==> src/rtl/softmax_normalizer.sv <==
// Softmax normalizer: buffers a group of exponent approximations, reports their sum,
// then scales each element by an externally supplied reciprocal (m * 2^-k) with rounding.
module softmax_normalizer #(
    parameter int MANT_WIDTH = 8,
    parameter int DEPTH      = 4
) (
    input  logic                                  clk,
    input  logic                                  rst_n,
    input  logic                                  in_valid,
    input  logic [MANT_WIDTH-1:0]                 in_data,
    output logic                                  in_ready,
    output logic [MANT_WIDTH+$clog2(DEPTH)-1:0]   sum_out,
    output logic                                  sum_valid,
    input  logic                                  recip_valid,
    input  logic [MANT_WIDTH-1:0]                 recip_mant,
    input  logic [2:0]                            recip_shift,
    output logic                                  out_valid,
    output logic [MANT_WIDTH-1:0]                 out_data,
    output logic                                  out_last,
    input  logic                                  out_ready
);

    localparam int IDX_W  = $clog2(DEPTH);
    localparam int SUM_W  = MANT_WIDTH + IDX_W;
    localparam int PROD_W = 2 * MANT_WIDTH + 1;

    typedef enum logic [1:0] {
        FILL,
        WAIT_RECIP,
        EMIT
    } state_t;

    state_t                state;
    state_t                state_next;
    logic [IDX_W-1:0]      idx;
    logic [SUM_W-1:0]      sum;
    logic [MANT_WIDTH-1:0] buffer [DEPTH];
    logic [MANT_WIDTH-1:0] m_q;
    logic [2:0]            k_q;
    logic                  accept;
    logic                  last_in;
    logic                  recip_take;
    logic                  out_take;

    // Round half-up on the k discarded bits, then clamp to the output range.
    function automatic logic [MANT_WIDTH-1:0] scale(
        input logic [MANT_WIDTH-1:0] e,
        input logic [MANT_WIDTH-1:0] m,
        input logic [2:0]            k
    );
        logic [PROD_W-1:0] p;
        logic [PROD_W-1:0] r;
        p = PROD_W'(e) * PROD_W'(m);
        if (k != 3'd0) begin
            p = p + (PROD_W'(1) << (k - 3'd1));
        end
        r = p >> k;
        if (r > PROD_W'({MANT_WIDTH{1'b1}})) begin
            return '1;
        end
        return r[MANT_WIDTH-1:0];
    endfunction

    always_ff @(posedge clk or negedge rst_n) begin
        if (!rst_n) begin
            state <= FILL;
        end else begin
            state <= state_next;
        end
    end

    always_comb begin
        state_next = state;
        in_ready   = 1'b0;
        accept     = 1'b0;
        last_in    = 1'b0;
        recip_take = 1'b0;
        out_take   = 1'b0;
        case (state)
            FILL: begin
                in_ready = 1'b1;
                accept   = in_valid;
                last_in  = in_valid && (idx == IDX_W'(DEPTH - 1));
                if (last_in) begin
                    state_next = WAIT_RECIP;
                end
            end
            WAIT_RECIP: begin
                recip_take = recip_valid;
                if (recip_valid) begin
                    state_next = EMIT;
                end
            end
            EMIT: begin
                out_take = out_valid && out_ready;
                if (out_take && out_last) begin
                    state_next = FILL;
                end
            end
            default: state_next = FILL;
        endcase
    end

    always_ff @(posedge clk) begin
        if (accept) begin
            buffer[idx] <= in_data;
        end
    end

    // idx counts accepted elements in FILL and names the next element to present in EMIT.
    always_ff @(posedge clk or negedge rst_n) begin
        if (!rst_n) begin
            idx       <= '0;
            sum       <= '0;
            sum_out   <= '0;
            sum_valid <= 1'b0;
            m_q       <= '0;
            k_q       <= '0;
            out_valid <= 1'b0;
            out_data  <= '0;
            out_last  <= 1'b0;
        end else begin
            sum_valid <= 1'b0;
            if (accept) begin
                sum <= sum + SUM_W'(in_data);
                idx <= idx + IDX_W'(1);
                if (last_in) begin
                    sum_out   <= sum + SUM_W'(in_data);
                    sum_valid <= 1'b1;
                end
            end
            if (recip_take) begin
                m_q       <= recip_mant;
                k_q       <= recip_shift;
                out_data  <= scale(buffer[0], recip_mant, recip_shift);
                out_valid <= 1'b1;
                out_last  <= 1'b0;
                idx       <= IDX_W'(1);
            end
            if (out_take) begin
                if (out_last) begin
                    out_valid <= 1'b0;
                    out_last  <= 1'b0;
                    idx       <= '0;
                    sum       <= '0;
                end else begin
                    out_data <= scale(buffer[idx], m_q, k_q);
                    out_last <= (idx == IDX_W'(DEPTH - 1));
                    idx      <= idx + IDX_W'(1);
                end
            end
        end
    end

endmodule

==> config.mk <==
export PLATFORM = asap7
export DESIGN_NAME = softmax_normalizer
export DESIGN_NICKNAME = d
export VERILOG_FILES = /design/src/rtl/softmax_normalizer.sv
export SDC_FILE = /design/constraint.sdc
export NUM_CORES = 1
export LEC_CHECK = 0
export ABC_AREA = 1
export BUFFER_PORTS_ARGS = -buffer_cell BUFx2_ASAP7_75t_R
export CAP_MARGIN = 20
export CORE_MARGIN = 0.5
export CORE_UTILIZATION = 44
export CORNER = WC
export DETAILED_ROUTE_END_ITERATION = 12
export PLACE_DENSITY = 0.66
export SETUP_SLACK_MARGIN = 50.0
export SLEW_MARGIN = 15
export SYNTH_ARGS = -nofsm -noshare
export SYNTH_HDL_FRONTEND = slang
export SYNTH_SLANG_ARGS = --single-unit
==> constraint.sdc <==
# times in ps, capacitances in fF
create_clock -name clk -period 1620 [get_ports clk]
set_input_delay 243 -clock clk [delete_from_list [all_inputs] [get_ports clk]]
set_output_delay 243 -clock clk [all_outputs]
set_load 5 [all_outputs]
==> asap7_excerpts/config.mk <==
# From asap7/config.mk (excerpt)
# A value set with ?= is a default, which the design's own settings replace.
export DONT_USE_CELLS          = *x1p*_ASAP7* *xp*_ASAP7*
export DONT_USE_CELLS          += SDF* ICG*
export IO_PLACER_H             ?= M4
export IO_PLACER_V             ?= M5
export PLACE_DENSITY ?= 0.60
export MIN_ROUTING_LAYER       ?= M2
export MIN_CLK_ROUTING_LAYER   ?= M4
export MAX_ROUTING_LAYER       ?= M7
==> asap7_excerpts/tech.lef <==
# From asap7/lef/asap7_tech_1x_201209.lef (excerpt)
LAYER M2
  TYPE ROUTING ;
  DIRECTION HORIZONTAL ;
  WIDTH 0.018 ;
  PITCH 0.045 0.036 ;
END M2
LAYER M3
  TYPE ROUTING ;
  DIRECTION VERTICAL ;
  PITCH 0.036 ;
  WIDTH 0.018 ;
END M3
LAYER M4
  TYPE ROUTING ;
  DIRECTION HORIZONTAL ;
  PITCH 0.048 ;
  WIDTH 0.024 ;
END M4
LAYER M5
  TYPE ROUTING ;
  DIRECTION VERTICAL ;
  PITCH 0.048 ;
  WIDTH 0.024 ;
END M5
LAYER M6
  TYPE ROUTING ;
  DIRECTION HORIZONTAL ;
  PITCH 0.064 ;
  WIDTH 0.032 ;
END M6
LAYER M7
  TYPE ROUTING ;
  DIRECTION VERTICAL ;
  PITCH 0.064 ;
  WIDTH 0.032 ;
  TYPE ROUTING ;
  DIRECTION VERTICAL ;
END M7
# From asap7/lef/asap7sc7p5t_28_R_1x_220121a.lef (excerpt)
SITE asap7sc7p5t
  CLASS CORE ;
  SIZE 0.054 BY 0.270 ;
END asap7sc7p5t
==> asap7_excerpts/setRC.tcl <==
# From asap7/setRC.tcl (excerpt)
# Resistance in kohm and capacitance in fF, per um of wire. Final timing uses extracted values instead.
set_layer_rc -layer M2 -resistance 4.62311E-02 -capacitance 1.84542E-01
set_layer_rc -layer M3 -resistance 3.63251E-02 -capacitance 1.53955E-01
set_layer_rc -layer M4 -resistance 2.03083E-02 -capacitance 1.89434E-01
set_layer_rc -layer M5 -resistance 1.93005E-02 -capacitance 1.71593E-01
set_layer_rc -layer M6 -resistance 1.18619E-02 -capacitance 1.76146E-01
set_layer_rc -layer M7 -resistance 1.25311E-02 -capacitance 1.47030E-01
set_wire_rc -signal -resistance 3.23151E-02 -capacitance 1.73323E-01
set_wire_rc -clock -resistance 5.13971E-02 -capacitance 1.44549E-01
==> asap7_excerpts/cells.lib <==
/* An excerpt, not the whole library; the values are those that the flow read. It holds, for a
   selection of cell families, the type with the most instances after synthesis of the first run.
   Some cells of the worst setup path after layout of the first run are included. Some of that
   path's arcs have their delay table, with only the index points near the path's slews and loads.
   Where several tables fit an arc's edges, the slowest sets its delay; tables that set no delay on
   this path are left out. All files have the units and conditions of the first. Everything else is
   left out. */
/* asap7/lib/NLDM/asap7sc7p5t_INVBUF_RVT_SS_nldm_220122.lib.gz */
library (asap7sc7p5t_INVBUF_RVT_SS_nldm_211120) {
  delay_model : table_lookup;
  capacitive_load_unit (1,ff);
  leakage_power_unit : "1pW";
  time_unit : "1ps";
  voltage_unit : "1V";
  nom_temperature : 100;
  nom_voltage : 0.63;
  operating_conditions (PVT_0P63V_100C) {
    process : 1;
    temperature : 100;
    voltage : 0.63;
  }
  lu_table_template (delay_template_7x7_x1) {
    variable_1 : input_net_transition;
    variable_2 : total_output_net_capacitance;
  }
  cell (BUFx6f_ASAP7_75t_R) {
    area : 0.1458;
    pin (Y) {
      direction : output;
      function : "A";
      max_capacitance : 184.32;
      timing () {
        related_pin : "A";
        timing_sense : positive_unate;
        timing_type : combinational;
        cell_rise (delay_template_7x7_x1) {
          index_1 ("20, 40, 80");
          index_2 ("5.76, 11.52, 23.04");
          values ( \
            "29.8465, 36.5101, 49.2132", \
            "36.4116, 43.1712, 55.8653", \
            "45.89, 52.7456, 65.4894" \
          );
        }
      }
    }
    pin (A) {
      direction : input;
      capacitance : 1.11924;
    }
  }
  cell (INVx1_ASAP7_75t_R) {
    area : 0.04374;
    leakage_power () {
      value : 707.158;
    }
    pin (Y) {
      direction : output;
      function : "!A";
      max_capacitance : 46.08;
    }
    pin (A) {
      direction : input;
      capacitance : 0.578766;
    }
  }
}
/* asap7/lib/NLDM/asap7sc7p5t_OA_RVT_SS_nldm_211120.lib.gz */
library (asap7sc7p5t_OA_RVT_SS_nldm_211120) {
  lu_table_template (delay_template_7x7_x1) {
    variable_1 : input_net_transition;
    variable_2 : total_output_net_capacitance;
  }
  cell (OAI21x1_ASAP7_75t_R) {
    area : 0.11664;
    pin (Y) {
      direction : output;
      function : "(!A1 * !A2) + (!B)";
      max_capacitance : 46.08;
      timing () {
        related_pin : "B";
        timing_sense : negative_unate;
        timing_type : combinational;
        when : "(!A1 * A2)";
        cell_rise (delay_template_7x7_x1) {
          index_1 ("20, 40, 80");
          index_2 ("1.44, 2.88");
          values ( \
            "16.0985, 20.9088", \
            "21.4782, 27.9025", \
            "28.4069, 37.5461" \
          );
        }
      }
    }
    pin (A1) {
      direction : input;
      capacitance : 1.02824;
    }
    pin (A2) {
      direction : input;
      capacitance : 0.874367;
    }
    pin (B) {
      direction : input;
      capacitance : 1.16756;
    }
  }
}
/* asap7/lib/NLDM/asap7sc7p5t_SIMPLE_RVT_SS_nldm_211120.lib.gz */
library (asap7sc7p5t_SIMPLE_RVT_SS_nldm_211120) {
  lu_table_template (delay_template_7x7_x1) {
    variable_1 : input_net_transition;
    variable_2 : total_output_net_capacitance;
  }
  cell (FAx1_ASAP7_75t_R) {
    area : 0.20412;
    pin (CON) {
      direction : output;
      function : "(!A * !B) + (!A * !CI) + (!B * !CI)";
      max_capacitance : 46.08;
      timing () {
        related_pin : "CI";
        timing_sense : negative_unate;
        timing_type : combinational;
        when : "(A * !B)";
        cell_fall (delay_template_7x7_x1) {
          index_1 ("10, 20, 40");
          index_2 ("0.72, 1.44, 2.88");
          values ( \
            "21.6189, 28.1491, 41.0496", \
            "24.8813, 31.3667, 44.2687", \
            "31.6799, 38.2585, 50.8605" \
          );
        }
      }
    }
    pin (SN) {
      direction : output;
      function : "(A * B * !CI) + (A * !B * CI) + (!A * B * CI) + (!A * !B * !CI)";
      max_capacitance : 46.08;
    }
    pin (A) {
      direction : input;
      capacitance : 1.68142;
    }
    pin (B) {
      direction : input;
      capacitance : 1.83977;
    }
    pin (CI) {
      direction : input;
      capacitance : 1.3961;
    }
  }
  cell (NAND2x1_ASAP7_75t_R) {
    area : 0.08748;
    leakage_power () {
      value : 1019.9;
    }
    pin (Y) {
      direction : output;
      function : "(!A) + (!B)";
      max_capacitance : 46.08;
    }
    pin (A) {
      direction : input;
      capacitance : 0.924899;
    }
    pin (B) {
      direction : input;
      capacitance : 0.924444;
    }
  }
  cell (NAND2x2_ASAP7_75t_R) {
    area : 0.1458;
    pin (Y) {
      direction : output;
      function : "(!A) + (!B)";
      max_capacitance : 92.16;
      timing () {
        related_pin : "A";
        timing_sense : negative_unate;
        timing_type : combinational;
        cell_rise (delay_template_7x7_x1) {
          index_1 ("5, 10, 20, 40");
          index_2 ("5.76, 11.52");
          values ( \
            "29.1277, 47.7103", \
            "30.8339, 49.3791", \
            "34.3372, 53.0471", \
            "42.0363, 60.6491" \
          );
        }
      }
    }
    pin (A) {
      direction : input;
      capacitance : 1.79122;
    }
    pin (B) {
      direction : input;
      capacitance : 1.91095;
    }
  }
  cell (NOR2x1_ASAP7_75t_R) {
    area : 0.08748;
    leakage_power () {
      value : 1352.53;
    }
    pin (Y) {
      direction : output;
      function : "(!A * !B)";
      max_capacitance : 46.08;
      timing () {
        related_pin : "B";
        timing_sense : negative_unate;
        timing_type : combinational;
        cell_rise (delay_template_7x7_x1) {
          index_1 ("10, 20, 40");
          index_2 ("5.76, 11.52");
          values ( \
            "45.9378, 82.7083", \
            "48.9933, 85.4895", \
            "55.316, 91.9271" \
          );
        }
      }
    }
    pin (A) {
      direction : input;
      capacitance : 0.940205;
    }
    pin (B) {
      direction : input;
      capacitance : 0.955654;
    }
  }
}
## After elaboration in Yosys (flattened, before gate mapping)

Memories as Yosys holds them, arrays and structs flattened.
Index checks and enable logic that the tools add are counted.

- Flip-flop bits (word level): 46
- Bits in writable memories: 32
- Bits of input ports: 24
- Memories: 1

Memory list:

| memory | depth | width | rd ports | clocked after memory_dff | wr ports | line | RTL |
|---|---|---|---|---|---|---|---|
| buffer | 4 | 8 | 2 | 0 | 1 | 37 | `logic [MANT_WIDTH-1:0] buffer [DEPTH];` |

- Add/subtract/negate cells: 6
- Multiply operators: 2
- Magnitude comparators: 2
- Equal/unequal tests: 6
- Shifts and indexed selects: 4
- Mux-type cells: 43
- Reduce and logical (&&, ||, !) cells: 10

Operators with widths:

| cell | number |
|---|---|
| $mux 17 | 5 |
| $mux 8 | 7 |
| $add 16x17->17 | 2 |
| $gt 17x8->1 const B | 2 |
| $shl 1x3->17 const A | 2 |
| $shr 17x3->17 | 2 |
| $mul 8x8->16 | 2 |
| $mux 10 | 3 |
| $mux 1 | 20 |
| $mux 2 | 7 |
| $add 10x8->10 | 1 |
| $reduce_bool 3->1 | 3 |
| $ne 2x2->1 const B | 3 |
| $pmux 2 s3 | 1 |
| $sub 3x1->3 const B | 2 |
| $eq 2x2->1 const B | 2 |
| $logic_and 1x1->1 | 3 |
| $reduce_and 3->1 | 1 |
| $add 2x1->2 const B | 1 |
| $eq 2x1->1 const B | 1 |
| $logic_not 2->1 | 1 |
| $reduce_and 2->1 | 1 |
| $reduce_bool 2->1 | 1 |

## Longest topological paths before layout

Gate-level depths: netlist of the first run.

- Word-level depth: 14
- Mapped depth: 35

## Worst setup path after synthesis of the first run

Ideal clock, no wire load.

- Kind: input port to flip-flop
- Start: in recip_mant[3]
- End: reg out_data[7]
- Setup time: 36.8 ps
- Arrival: 1373.0 ps
- Required time: 1583.2 ps
- Setup slack: 210.1 ps
- Cell stages on the path: 25
- Path through: INVx1 NOR2x1 AND2x2 FAx1 XOR2x2 FAx1 INVx1 FAx1 FAx1 FAx1 FAx1 INVx1 AO21x1 INVx1 NAND2x1 NAND2x1 NAND2x1 NAND2x1 AND2x2 NOR2x1 OAI21x1 OAI21x1 NAND2x2 NOR2x1 OAI21x1

- Word-level cells in the longest chain between the ends: 12

RTL lines:

| element | line | RTL |
|---|---|---|
| start, declared | 15 | `input logic [MANT_WIDTH-1:0] recip_mant,` |
| $mul 8x8->16 * | 53 | `p = PROD_W'(e) * PROD_W'(m);` |
| $add 16x17->17 | 55 | `p = p + (PROD_W'(1) << (k - 3'd1));` |
| $mux 17 * | 54 | `if (k != 3'd0) begin` |
| $mux 17 * | 132 | `if (recip_take) begin` |
| $shr 17x3->17 * | 57 | `r = p >> k;` |
| $gt 17x8->1 | 58 | `if (r > PROD_W'({MANT_WIDTH{1'b1}})) begin` |
| $mux 1 | 58 |  |
| $mux 1 | 132 |  |
| $mux 8 * | 61 | `return r[MANT_WIDTH-1:0];` |
| $mux 8 * | 132 |  |
| $mux 8 | 141 | `if (out_last) begin` |
| $mux 8 * | 140 | `if (out_take) begin` |
| end signal, assigned | 135 | `out_data <= scale(buffer[0], recip_mant, recip_shift);` |
| end signal, assigned | 147 | `out_data <= scale(buffer[idx], m_q, k_q);` |
| end, declared | 18 | `output logic [MANT_WIDTH-1:0] out_data,` |

Mark *: on every way between the ends. The rest lies on a longest branch, timed or not. The select of a mux whose other input is x is not followed.
A chain may end at the register's enable or synchronous reset.

## Worst setup path in the final report of the first run

- Start: reg idx[1]
- End: reg out_data[3]

- Word-level cells in the longest chain between the ends: 14

RTL lines:

| element | line | RTL |
|---|---|---|
| start, declared | 35 | `logic [IDX_W-1:0] idx;` |
| start signal, assigned | 126 | `idx <= idx + IDX_W'(1);` |
| start signal, assigned | 149 | `idx <= idx + IDX_W'(1);` |
| $mem_v2 4x8 * | - |  |
| $mul 8x8->16 * | 53 |  |
| $add 16x17->17 | 55 |  |
| $mux 17 * | 54 |  |
| $mux 17 * | 141 |  |
| $mux 17 * | 140 |  |
| $shr 17x3->17 * | 57 |  |
| $gt 17x8->1 | 58 |  |
| $mux 1 | 58 |  |
| $mux 1 | 141 |  |
| $mux 1 | 140 |  |
| $mux 8 * | 61 |  |
| $mux 8 * | 141 |  |
| $mux 8 * | 140 |  |

Marked as above.

## Use of the excerpt's cells after synthesis of the first run

Instances and area:

| library cell | number | total area (sq um) |
|---|---|---|
| INVx1 | 250 | 10.935 |
| NOR2x1 | 190 | 16.621 |
| NAND2x1 | 118 | 10.323 |
| FAx1 | 83 | 16.942 |
| OAI21x1 | 57 | 6.648 |
| BUFx6f | 7 | 1.021 |
| NAND2x2 | 7 | 1.021 |
| other types (43) | 654 | 90.688 |
| all cells | 1366 | 154.198 |

## Slew, load and delay along the final worst setup path of the first run

Loads are pin plus wire capacitance. Wire resistance can move a delay away from a plain table lookup.

- Kind: flip-flop to flip-flop
- Launch clock arrival: 96.1 ps

Arcs:

| library cell | pins | edges | wire delay to the input (ps) | input slew (ps) | load capacitance (fF) | arc delay (ps) | output arrival (ps) |
|---|---|---|---|---|---|---|---|
| DFFASRHQNx1 | CLK -> QN | rise -> rise | 0.0 | 38.7 | 2.12 | 101.9 | 198.1 |
| BUFx6f | A -> Y | rise -> rise | 0.1 | 51.9 | 6.19 | 39.6 | 237.7 |
| INVx8 | A -> Y | rise -> fall | 0.5 | 22.2 | 6.40 | 13.7 | 251.9 |
| NAND2x2 | A -> Y | fall -> rise | 0.5 | 14.3 | 8.38 | 39.7 | 292.2 |
| OA22x2 | A2 -> Y | rise -> rise | 2.8 | 73.2 | 0.63 | 47.5 | 342.5 |
| INVx1 | A -> Y | rise -> fall | 0.0 | 15.0 | 2.10 | 18.5 | 361.0 |
| NOR2x1 | B -> Y | fall -> rise | 0.1 | 25.2 | 5.95 | 51.4 | 412.5 |
| NOR2x1 | B -> Y | rise -> fall | 0.9 | 94.0 | 1.44 | 37.5 | 451.0 |
| AND2x2 | B -> Y | fall -> fall | 0.1 | 38.6 | 1.90 | 41.9 | 492.9 |
| FAx1 | B -> SN | fall -> fall | 0.1 | 18.1 | 1.97 | 99.1 | 592.1 |
| XOR2x2 | B -> Y | fall -> rise | 0.1 | 98.6 | 1.47 | 73.2 | 665.4 |
| FAx1 | CI -> CON | rise -> fall | 0.1 | 22.1 | 2.59 | 42.3 | 707.9 |
| [... 10 more ...] | - | - | - | - | - | - | - |
| NAND2x1 | B -> Y | fall -> rise | 0.1 | 29.6 | 1.52 | 26.3 | 1159.7 |
| NOR2x1 | B -> Y | rise -> fall | 0.1 | 32.8 | 4.33 | 38.2 | 1198.0 |
| NAND3x1 | C -> Y | fall -> rise | 0.2 | 53.4 | 5.00 | 66.4 | 1264.6 |
| INVx1 | A -> Y | rise -> fall | 0.1 | 94.2 | 1.20 | 31.5 | 1296.2 |
| OAI21x1 | B -> Y | fall -> rise | 0.0 | 33.7 | 1.99 | 22.0 | 1318.3 |
| NAND2x1 | A -> Y | rise -> fall | 0.1 | 41.4 | 2.01 | 25.5 | 1343.9 |
| NAND2x1 | B -> Y | fall -> rise | 0.1 | 30.3 | 2.36 | 32.1 | 1376.1 |
| AOI21x1 | A1 -> Y | rise -> fall | 0.2 | 62.8 | 1.22 | 28.5 | 1404.8 |
| OAI21x1 | A1 -> Y | fall -> rise | 0.1 | 30.5 | 1.17 | 25.5 | 1430.4 |
| BUFx6f | A -> Y | rise -> rise | 0.1 | 39.7 | 10.77 | 41.1 | 1471.6 |
| NOR3x1 | A -> Y | rise -> fall | 2.4 | 34.7 | 1.19 | 24.3 | 1498.3 |
| AOI21x1 | B -> Y | fall -> rise | 0.1 | 61.3 | 0.75 | 28.3 | 1526.7 |

- Arrival: 1526.8 ps
- Required time: 1684.8 ps
- Setup slack: 158.0 ps

==> results of run 1 <==
registers in the layout, summed over array words and instances (netlist names), 2 cells and up:
signal    count
sum_out      10
buffer       32
k_q           3
sum          10
m_q           8
out_data      8
state         2
idx           2
placed cells by master (no fill, tap or decap), types with 3 or more instances in the layout:
cell	count
AO21x1_ASAP7_75t_R	98
XOR2x2_ASAP7_75t_R	79
XNOR2x2_ASAP7_75t_R	11
NOR2x2_ASAP7_75t_R	3
INVx3_ASAP7_75t_R	3
BUFx6f_ASAP7_75t_R	3
DFFHQNx1_ASAP7_75t_R	32
NOR3x1_ASAP7_75t_R	11
OA211x2_ASAP7_75t_R	13
OR3x1_ASAP7_75t_R	11
OAI22x1_ASAP7_75t_R	6
OA21x2_ASAP7_75t_R	41
AO32x1_ASAP7_75t_R	7
NOR2x1_ASAP7_75t_R	190
AOI21x1_ASAP7_75t_R	62
DFFASRHQNx1_ASAP7_75t_R	46
BUFx4_ASAP7_75t_R	10
AO22x1_ASAP7_75t_R	4
INVx1_ASAP7_75t_R	250
NAND3x1_ASAP7_75t_R	13
TIEHIx1_ASAP7_75t_R	46
BUFx24_ASAP7_75t_R	3
OA22x2_ASAP7_75t_R	6
AOI22x1_ASAP7_75t_R	3
BUFx2_ASAP7_75t_R	61
AND2x2_ASAP7_75t_R	90
AO221x1_ASAP7_75t_R	6
FAx1_ASAP7_75t_R	83
INVx2_ASAP7_75t_R	10
NAND2x1_ASAP7_75t_R	118
OAI21x1_ASAP7_75t_R	57
NAND2x2_ASAP7_75t_R	7
AND3x1_ASAP7_75t_R	27
logic make-up (layout without fill, tap and decap cells):
| logic type | count (synthesis) | in the layout | share of synthesized area |
|---|---|---|---|
| other cells | 1 | 46 | 0.000284 |
| flops | 78 | 78 | 0.174 |
| compound gates | 308 | 308 | 0.217 |
| buf+inv | 323 | 344 | 0.113 |
| simple gates | 480 | 480 | 0.290 |
| xor+xnor | 92 | 92 | 0.0959 |
| fa+ha+maj | 84 | 84 | 0.111 |
critical path, delay by kind of cell (launching register included):
kind	cells	cell delay, ps
AOI/OAI and AO/OA	5	152
xor gates and xnor gates	1	73
adders and majority gates	6	401
buffers and inverters	8	239
DFF	1	102
and+or+nand+nor	12	453
routing by layer:
metal | GRT usage | share of wire
M2 | 0.222 | 0.43
M6 | 0 | 0
M3 | 0.176 | 0.50
M5 | 0.00692 | 0.0049
M4 | 0.0182 | 0.072
M7 | 0 | 0
stage by stage:
step	hold slack, ps	utilization
finish	98.9	0.468
global route	102	0.468
CTS	98.7	0.466
detailed placement	98.3	0.459
global placement	98.5	0.459
floorplan	93.8	-
area by class of cell:
cell class | count | share of cell area
clock inverter | 3 | 0.00189
sequential | 78 | 0.165
clock buffer | 13 | 0.0144
tie | 46 | 0.0124
timing repair buffer | 64 | 0.0301
inverter | 264 | 0.0739
multi-input combinational | 964 | 0.678
tap | 138 | 0.0248
worst min path at each step:
stage	from	endpoint	slack, ps	cells past startpoint
2_1_floorplan	buffer[1][0]$_DFFE_PP_	buffer[1][0]$_DFFE_PP_	94	2
3_3_place_gp	buffer[1][4]$_DFFE_PP_	buffer[1][4]$_DFFE_PP_	99	2
3_5_place_dp	buffer[1][4]$_DFFE_PP_	buffer[1][4]$_DFFE_PP_	98	2
4_1_cts	buffer[1][4]$_DFFE_PP_	buffer[1][4]$_DFFE_PP_	99	2
5_1_grt	buffer[2][7]$_DFFE_PP_	buffer[2][7]$_DFFE_PP_	102	2
6_report	buffer[1][4]$_DFFE_PP_	buffer[1][4]$_DFFE_PP_	99	2
timing repair:
| item | CTS | global route |
|---|---|---|
| setup buffers | 0 | 3 |
| endpoints found under the setup margin | 0 | 8 |
| endpoints found under the hold margin | 0 | 0 |
==> impl_results.md, run 1 <==
- Number of flip-flops and latches in the synthesized netlist: between 70 and 80
- Final Cycle Share: 0.902
- Number of port buffers: 45
- Final WL: roughly 2600 um
- Crit path kind: reg2reg
- Min-Delay Path Class: reg2reg
- Storage cell area: 26.8 um2
- M4 routed WL: around 190 um
- Post-synthesis cell area: 154 um2
- Max Root-Sink Buffers: 2
- Largest stage delay on the critical path: about 100 ps
- Cell area after layout: approximately 160 um2
- Number of DRC violations after detailed-routing iteration 0: approximately 280
- Die Wd: between 15 and 20 um
- Clock sink count: 78
- Warning count from the yosys run: 1
- CTS HTree Levels: 3
- Share of flip-flops with an asynchronous set or reset: 0.590
- Top cells by instance count after synthesis: 250 x INVx1_ASAP7_75t_R, 190 x NOR2x1_ASAP7_75t_R, 118 x NAND2x1_ASAP7_75t_R, 98 x AO21x1_ASAP7_75t_R, 90 x AND2x2_ASAP7_75t_R
- Global Route Usage Sum: 0.0872
- Multi-input gate area in the final layout: around 110 um2
- Hold buffer count at cts: 0
- Mean area per synthesized cell: roughly 0.11 um2
- Final worst-path setup slack: 158 ps
- Hold violation total from the final report: 0
- Num rows: between 60 and 70
- Root buffer cell: BUFx4_ASAP7_75t_R
- Required time at the endpoint of the critical path: about 1700 ps
- Dominant cell type by area after synthesis: DFFASRHQNx1_ASAP7_75t_R
- Worst setup slack before clock tree synthesis: ~83 ps
- Setup crit end: out_data[3]$_DFF_PN0_
- Number of instances resized during post-cts repair: 0
- Global placer's final weighted congestion: ~0.55
- Data arrival time of the critical path: 1527 ps
- Detailed-router iteration count before antenna repair: 4
- Source of the critical timing path: idx[1]$_DFFE_PN0P_
- Area Growth Syn to Fin: 5.25%
- Count of final max-slew check failures: 0
- Reg-to-reg setup timing slack: 158 ps
- CP max FO: 10
- Post-layout minimum cycle time: 1462 ps
- Run status: complete, no violations
- Final non-filler cell total: 1,570
- Total CTS buffers: 9
- Maximum operating frequency: approximately 0.68 GHz
- Routed M3 length: approximately 1300 um
- Ys flop type: DFFASRHQNx1_ASAP7_75t_R
- Pin count of the biggest net entering global routing: 30
- Cell repeated most along the worst path: FAx1_ASAP7_75t_R
- Worst R2R Path Depth: 32
- Layout net count: around 1,500
- Placed Cells: around 1,600
- End of the worst register-to-register path: out_data[3]$_DFF_PN0_
- Count of max-cap constraint violations: 0
- Length of routed wiring on M2: approximately 1100 um
- Transition time of the tightest slew-check pin: between 200 and 250 ps
- Setup skew after layout: between 7 and 8 ps
- Critical path endpoint category: register
- Count of distinct cell types in the synthesized netlist: 50
- First-pass GRT wire length: around 4500 um
- Per-cell via count in the routed design: about 6.5
- Clock latency on the worst-skew pair: 98 ps
- Die boundary height: between 15 and 20 um
- Top cell type's share of synthesized area: 0.113
- Remaining antenna violation count after routing: 0
- Accumulated negative setup slack: 0 ps
- Via count of the first global-routing pass: about 9,800
- Biggest area contributors in the synthesized netlist: DFFASRHQNx1_ASAP7_75t_R 11%, FAx1_ASAP7_75t_R 11%, NOR2x1_ASAP7_75t_R 11%
- Placement Cell Area: 159 um2
- Number of cells produced by synthesis: 1,366
- Clock transition at path regs: between 30 and 40 ps
- Relative slew margins: 0.285
- Total Die Area: 389 um2
- Number of filler instances in the final layout: between 1,500 and 2,000
- RSZ-0062 raised after global routing: no
- Placeable core region: between 300 and 400 um2
- Antenna Cells: 0
- R2R Path Start: idx[1]$_DFFE_PN0P_
- Final count of negative-setup-slack endpoints: 0
- Average routed wire per standard cell: roughly 1.7 um
- Count of pins on the block boundary: 46
- CTS tree: done
- Starting density of the core: 0.444
- Routed vias: slightly above 10,000
- Most frequent cell after synthesis: INVx1_ASAP7_75t_R
- Fraction of the yosys area taken by sequential cells: 0.174
- Total grt overflow: 0
- Fraction of final layout cells sized beyond drive strength 1: 0.246
- Count of unresolved DRC violations after routing: 0
- Slowest cell on the critical path: DFFASRHQNx1_ASAP7_75t_R
- Placed wire-length estimate after detailed placement: around 2300 um
- Nature of the critical path startpoint: register
Power of run 1 is not shown: default switching activity piles up to over one toggle a cycle in this logic, so the estimate is an artifact.
==> run 2: changes to the inputs <==
--- a/config.mk
+++ b/config.mk
@@ -12,9 +12,11 @@
 export CORE_UTILIZATION = 44
 export CORNER = WC
 export DETAILED_ROUTE_END_ITERATION = 12
+export MAX_ROUTING_LAYER = M5
 export PLACE_DENSITY = 0.66
 export SETUP_SLACK_MARGIN = 50.0
 export SLEW_MARGIN = 15
 export SYNTH_ARGS = -nofsm -noshare
 export SYNTH_HDL_FRONTEND = slang
 export SYNTH_SLANG_ARGS = --single-unit
+export TNS_END_PERCENT = 100
==> constraint.sdc (replaced) <==
# times in ps, capacitances in fF
create_clock -name clk -period 1640 [get_ports clk]
set_input_delay 246 -clock clk [delete_from_list [all_inputs] [get_ports clk]]
set_output_delay 246 -clock clk [all_outputs]
set_load 5 [all_outputs]
==> impl_results.md, run 2 (same netlist as run 1, synthesis figures left out) <==
- Max Root-Sink Buffers: 2 (unchanged)
- Post-layout minimum cycle time: 1492 ps (was 1462 ps)
- Multi-input gate area in the final layout: 110 um2 (unchanged)
- Setup crit end: out_data[4]$_DFF_PN0_ (was out_data[3]$_DFF_PN0_)
- First-pass GRT wire length: 4470 um (was 4520 um)
- Most frequent standard cell in the layout excluding fill and tap cells: INVx1_ASAP7_75t_R (unchanged)
- Detailed-router iteration count before antenna repair: 3 (was 4)
- Relative slew margins: 0.306 (was 0.285)
- Number of instances resized during post-cts repair: 0 (unchanged)
- Flip-flop count of the largest register, all copies and words added: 32 (unchanged)
- R2R Path Start: idx[0]$_DFFE_PN0P_ (was idx[1]$_DFFE_PN0P_)
- Transition time of the tightest slew-check pin: 222 ps (was 229 ps)
- Total CTS buffers: 9 (unchanged)
- Placeable core region: 347 um2 (unchanged)
- Crit path depth: 31 (was 32)
- Accumulated negative setup slack: 0 ps (unchanged)
- Number of filler instances in the final layout: 1,849 (was 1,862)
- Total grt overflow: 0 (unchanged)
- Count of unresolved DRC violations after routing: 0 (unchanged)
- Cell family with the largest share of critical-path delay: simple AND/OR/NAND/NOR gates (unchanged)
- Reg-to-reg setup timing slack: 148 ps (was 158 ps)
- Min-Delay Path Class: reg2reg (unchanged)
- Fraction of final layout cells sized beyond drive strength 1: 0.245 (was 0.246)
- Die Wd: 19.7 um (unchanged)
- Routed vias: 10,200 (about the same)
- Crit path kind: reg2reg (unchanged)
- Largest stage delay on the critical path: 162 ps (was 102 ps)
- Total Die Area: 389 um2 (unchanged)
- Starting density of the core: 0.444 (unchanged)
- CP max FO: 10 (unchanged)
- Via count of the first global-routing pass: 9,670 (was 9,835)
- CTS HTree Levels: 3 (unchanged)
- Antenna Cells: 0 (unchanged)
- Die boundary height: 19.7 um (unchanged)
- Setup skew after layout: 6.60 ps (was 7.13 ps)
- RSZ-0062 raised after global routing: no (unchanged)
- Storage cell area: 26.8 um2 (unchanged)
- Per-cell via count in the routed design: 6.49 (was 6.50)
- Number of port buffers: 45 (unchanged)
- End of the worst register-to-register path: out_data[4]$_DFF_PN0_ (was out_data[3]$_DFF_PN0_)
- Root buffer cell: BUFx4_ASAP7_75t_R (unchanged)
- Register with the highest flop count: buffer (unchanged)
- Required time at the endpoint of the critical path: 1701 ps (was 1685 ps)
- Final count of negative-setup-slack endpoints: 0 (unchanged)
- Final WL: 2640 um (about the same)
- Clock sink count: 78 (unchanged)
- Run status: complete, no violations (unchanged)
- Count of final max-slew check failures: 0 (unchanged)
- Global placer's final weighted congestion: 0.594 (was 0.547)
- Commonest cells after routing, fill and taps aside: 250 x INVx1_ASAP7_75t_R, 190 x NOR2x1_ASAP7_75t_R, 118 x NAND2x1_ASAP7_75t_R (unchanged)
- Maximum operating frequency: 0.670 GHz (was 0.684 GHz)
- Nature of the critical path startpoint: register (unchanged)
- Hold violation total from the final report: 0 (unchanged)
- Cell depth of the worst min-delay path: 2 (unchanged)
- Count of max-cap constraint violations: 0 (unchanged)
- Cell repeated most along the worst path: FAx1_ASAP7_75t_R (unchanged)
- CTS tree: done (unchanged)
- Clock transition at path regs: 37 ps (was 39 ps)
- Worst R2R Path Depth: 31 (was 32)
- Top Registers: buffer: 32 flops, sum: 10 flops, sum_out: 10 flops (unchanged)
- Critical path endpoint category: register (unchanged)
- Slowest cell on the critical path: DFFASRHQNx1_ASAP7_75t_R (unchanged)
- Clock latency on the worst-skew pair: 96 ps (was 98 ps)
- Pin count of the biggest net entering global routing: 31 (was 30)
- Hold buffer count at cts: 0 (unchanged)
- Data arrival time of the critical path: 1552 ps (was 1527 ps)
- Placed wire-length estimate after detailed placement: 2280 um (was 2270 um)
- Count of pins on the block boundary: 46 (unchanged)
- Number of DRC violations after detailed-routing iteration 0: 173 (was 277)
- Remaining antenna violation count after routing: 0 (unchanged)
- Num rows: 69 (unchanged)
- Area Growth Syn to Fin: 4.80% (was 5.25%)
- Layout net count: 1,532 (was 1,534)
- Average routed wire per standard cell: 1.68 um (about the same)
- Global Route Usage Sum: 0.113 (was 0.0872)
- Count of buffer and inverter cells on the critical path: 7 (was 8)
- Final Cycle Share: 0.909 (was 0.902)
- Source of the critical timing path: idx[0]$_DFFE_PN0P_ (was idx[1]$_DFFE_PN0P_)
## run 2: changes by cell type in the layout (fill, tap and decap cells not counted), sizes merged
cell	previous run	this run
BUF	77	75
## run 2: final cells by class
class / instances / area share
tie: 46 / 0.0125
clock buffer: 13 / 0.0123
timing repair buffer: 62 / 0.0285
tap: 138 / 0.0249
inverter: 264 / 0.0743
sequential: 78 / 0.166
multi-input combinational: 964 / 0.680
clock inverter: 3 / 0.00153
## run 2: timing repair
action | in CTS | in global routing
endpoints found under the setup margin | 0 | 7
setup buffers | 0 | 4
endpoints found under the hold margin | 0 | 0
## run 2: metrics by stage
step | area (um2) | utilization | instances | hold WS, ps | setup slack, ps
after floorplan | 156 | - | 1411 | 93.8 | 227
after global placement | 159 | 0.458 | 1548 | 97.8 | 126
after detailed placement | 159 | 0.458 | 1548 | 98.1 | 96.1
after CTS | 161 | 0.465 | 1564 | 98.1 | 90.8
after global routing | 162 | 0.466 | 1568 | 101 | 73.5
final | 162 | 0.466 | 1568 | 98.7 | 148
## run 2: how the worst min path moves through the flow
stage | from | to
floorplan | buffer[1][0]$_DFFE_PP_ | buffer[1][0]$_DFFE_PP_
global placement | buffer[1][4]$_DFFE_PP_ | buffer[1][4]$_DFFE_PP_
detailed placement | buffer[1][4]$_DFFE_PP_ | buffer[1][4]$_DFFE_PP_
CTS | buffer[1][4]$_DFFE_PP_ | buffer[1][4]$_DFFE_PP_
global route | buffer[2][6]$_DFFE_PP_ | buffer[2][6]$_DFFE_PP_
finish | buffer[2][7]$_DFFE_PP_ | buffer[2][7]$_DFFE_PP_
## run 2: worst reg2reg max path: cells and delay by family (launching register included)
kind / cells / stage delay (ps)
simple gates: 12 / 454
buf+inv: 7 / 218
flops: 1 / 162
xor+xnor: 1 / 74
fa+ha+maj: 6 / 397
compound gates: 5 / 153
## run 2: metal layers
layer / routed length (um) / vias up / global-route usage
M7: 0 / - / -
M6: 0 / 0 / -
M5: 15 / 0 / 0.00754
M4: 149 / 21 / 0.0149
M3: 1320 / 337 / 0.177
M2: 1160 / 5692 / 0.220
M1: - / 4129 / -
Power of run 2 is left out for the same reason.
==> run 3: changes to the inputs <==
--- a/config.mk
+++ b/config.mk
@@ -6,8 +6,9 @@
 export NUM_CORES = 1
 export LEC_CHECK = 0
 export ABC_AREA = 1
-export BUFFER_PORTS_ARGS = -buffer_cell BUFx2_ASAP7_75t_R
+export BUFFER_PORTS_ARGS = -buffer_cell BUFx4_ASAP7_75t_R
 export CAP_MARGIN = 20
+export CORE_ASPECT_RATIO = 0.9
 export CORE_MARGIN = 0.5
 export CORE_UTILIZATION = 44
 export CORNER = WC
==> impl_results.md, run 3 (same netlist as run 1, synthesis figures left out) <==
- Fraction of final layout cells sized beyond drive strength 1: 0.243 (was 0.245)
- Nature of the critical path startpoint: register (unchanged)
- RSZ-0062 raised after global routing: no (unchanged)
- Final count of negative-setup-slack endpoints: 0 (unchanged)
- Number of filler instances in the final layout: 1,848 (was 1,849)
- Length of routed wiring on M2: 1200 um (was 1160 um)
- Placeable core region: 345 um2 (was 347 um2)
- Post-CTS setup repair buffer count: 0 (unchanged)
- Antenna Cells: 0 (unchanged)
- Register with the highest flop count: buffer (unchanged)
- Final WL: 2730 um (was 2640 um)
- CTS tree: done (unchanged)
- Die Wd: 20.7 um (was 19.7 um)
- Most frequent standard cell in the layout excluding fill and tap cells: INVx1_ASAP7_75t_R (unchanged)
- Setup skew after layout: 8.19 ps (was 6.60 ps)
- CP max FO: 10 (unchanged)
- Global Route Usage Sum: 0.116 (was 0.113)
- Largest stage delay on the critical path: 97 ps (was 162 ps)
- Count of pins on the block boundary: 46 (unchanged)
- Cell repeated most along the worst path: FAx1_ASAP7_75t_R (unchanged)
- Commonest cells after routing, fill and taps aside: 250 x INVx1_ASAP7_75t_R, 190 x NOR2x1_ASAP7_75t_R, 118 x NAND2x1_ASAP7_75t_R (unchanged)
- M4 routed WL: 189 um (was 149 um)
- Multi-input gate area in the final layout: 110 um2 (unchanged)
- Required time at the endpoint of the critical path: 1704 ps (was 1701 ps)
- Remaining antenna violation count after routing: 0 (unchanged)
- Clock sink count: 78 (unchanged)
- Detailed-router iteration count before antenna repair: 4 (was 3)
- Placed wire-length estimate after detailed placement: 2330 um (was 2280 um)
- Flip-flop count of the largest register, all copies and words added: 32 (unchanged)
- Placement Cell Area: 160 um2 (was 159 um2)
- Storage cell area: 26.8 um2 (unchanged)
- Critical path endpoint category: register (unchanged)
- Cell area after layout: 162 um2 (about the same)
- Run status: complete, no violations (unchanged)
- Pin count of the biggest net entering global routing: 47 (was 31)
- Data arrival time of the critical path: 1538 ps (was 1552 ps)
- Total Die Area: 389 um2 (about the same)
- Min-Delay Path Class: reg2reg (unchanged)
- Routed M3 length: 1320 um (unchanged)
- Post-layout minimum cycle time: 1474 ps (was 1492 ps)
- Crit path kind: reg2reg (unchanged)
- Num rows: 65 (was 69)
- Hold violation total from the final report: 0 (unchanged)
- Root buffer cell: BUFx4_ASAP7_75t_R (unchanged)
- Count of max-cap constraint violations: 0 (unchanged)
- Count of unresolved DRC violations after routing: 0 (unchanged)
- Average routed wire per standard cell: 1.75 um (was 1.68 um)
- Die boundary height: 18.8 um (was 19.7 um)
- Area Growth Syn to Fin: 5.11% (was 4.80%)
- Routed vias: 10,500 (was 10,200)
- Maximum operating frequency: 0.678 GHz (was 0.670 GHz)
- Per-cell via count in the routed design: 6.72 (was 6.49)
- Relative slew margins: 0.308 (was 0.306)
- Number of port buffers: 45 (unchanged)
- Accumulated negative setup slack: 0 ps (unchanged)
- Via count of the first global-routing pass: 9,769 (was 9,670)
- Layout net count: 1,529 (was 1,532)
- Number of instances resized during post-cts repair: 0 (unchanged)
- Final Cycle Share: 0.899 (was 0.909)
- Starting density of the core: 0.447 (was 0.444)
- Count of final max-slew check failures: 0 (unchanged)
- Max Root-Sink Buffers: 2 (unchanged)
- Clock transition at path regs: 39 ps (was 37 ps)
- Number of DRC violations after detailed-routing iteration 0: 297 (was 173)
- Hold buffer count at cts: 0 (unchanged)
- Clock latency on the worst-skew pair: 98 ps (was 96 ps)
- Slowest cell on the critical path: FAx1_ASAP7_75t_R (was DFFASRHQNx1_ASAP7_75t_R)
- First-pass GRT wire length: 4620 um (was 4470 um)
- CTS HTree Levels: 3 (unchanged)
- Top Registers: buffer: 32 flops, sum: 10 flops, sum_out: 10 flops (unchanged)
- Global placer's final weighted congestion: 0.601 (was 0.594)
- Total CTS buffers: 9 (unchanged)
- Total grt overflow: 0 (unchanged)
- Transition time of the tightest slew-check pin: 221 ps (was 222 ps)
## run 3: changes by cell type in the layout (fill, tap and decap cells not counted)
cell / delta
BUFx2_ASAP7_75t_R: -50
BUFx24_ASAP7_75t_R: -2
BUFx3_ASAP7_75t_R: +1
BUFx4_ASAP7_75t_R: +45
BUFx4f_ASAP7_75t_R: -1
BUFx6f_ASAP7_75t_R: +1
CKINVDCx5p33_ASAP7_75t_R: +1
INVx4_ASAP7_75t_R: +1
INVx5_ASAP7_75t_R: +1
## run 3: stage by stage
stage          hold slack (ps)  cells  utilization  setup WS, ps
6_report                  98.7   1557        0.470           166
5_1_grt                    101   1557        0.470          68.7
4_1_cts                   98.1   1553        0.469          82.4
3_5_place_dp              98.4   1537        0.463          87.5
3_3_place_gp              97.6   1537        0.463           118
2_1_floorplan             93.8   1411            -           227
## run 3: routing by layer
layer,track usage,part of all wire,vias to the layer above
M1,-,-,4124
M2,0.236,0.44,5934
M6,-,0,0
M7,-,0,-
M3,0.172,0.48,385
M4,0.0163,0.069,27
M5,0.00824,0.0077,0
## run 3: layout make-up
class,count,share of cell area
Tie cell,46,0.0124
Clock inverter,6,0.00468
Clock buffer,10,0.00612
Multi-Input combinational cell,964,0.678
Tap cell,130,0.0234
Inverter,264,0.0740
Sequential cell,78,0.165
Timing Repair Buffer,59,0.0357
## run 3: path summary, 6_finish.rpt
path,startpoint,to,slack [ps],cells after the start
min in group asynchronous,rst_n,sum_out[4]$_DFFE_PN0P_,172,1
worst max register to register,idx[0]$_DFFE_PN0P_,out_data[2]$_DFF_PN0_,166,32
max in group asynchronous,rst_n,out_data[2]$_DFF_PN0_,1405,1
worst min-delay path,buffer[2][2]$_DFFE_PP_,buffer[2][2]$_DFFE_PP_,99,2
worst min register to register,buffer[2][2]$_DFFE_PP_,buffer[2][2]$_DFFE_PP_,99,2
worst max-delay path,idx[0]$_DFFE_PN0P_,out_data[2]$_DFF_PN0_,166,32
## run 3: critical path, delay by kind of cell (launching register included)
| kind | cells | cell delay, ps |
|---|---|---|
| fa+ha+maj | 6 | 367 |
| xor+xnor | 1 | 43 |
| compound gates | 5 | 206 |
| buf+inv | 8 | 240 |
| simple gates | 12 | 481 |
| flops | 1 | 95 |
Power of run 3 is left out for the same reason.
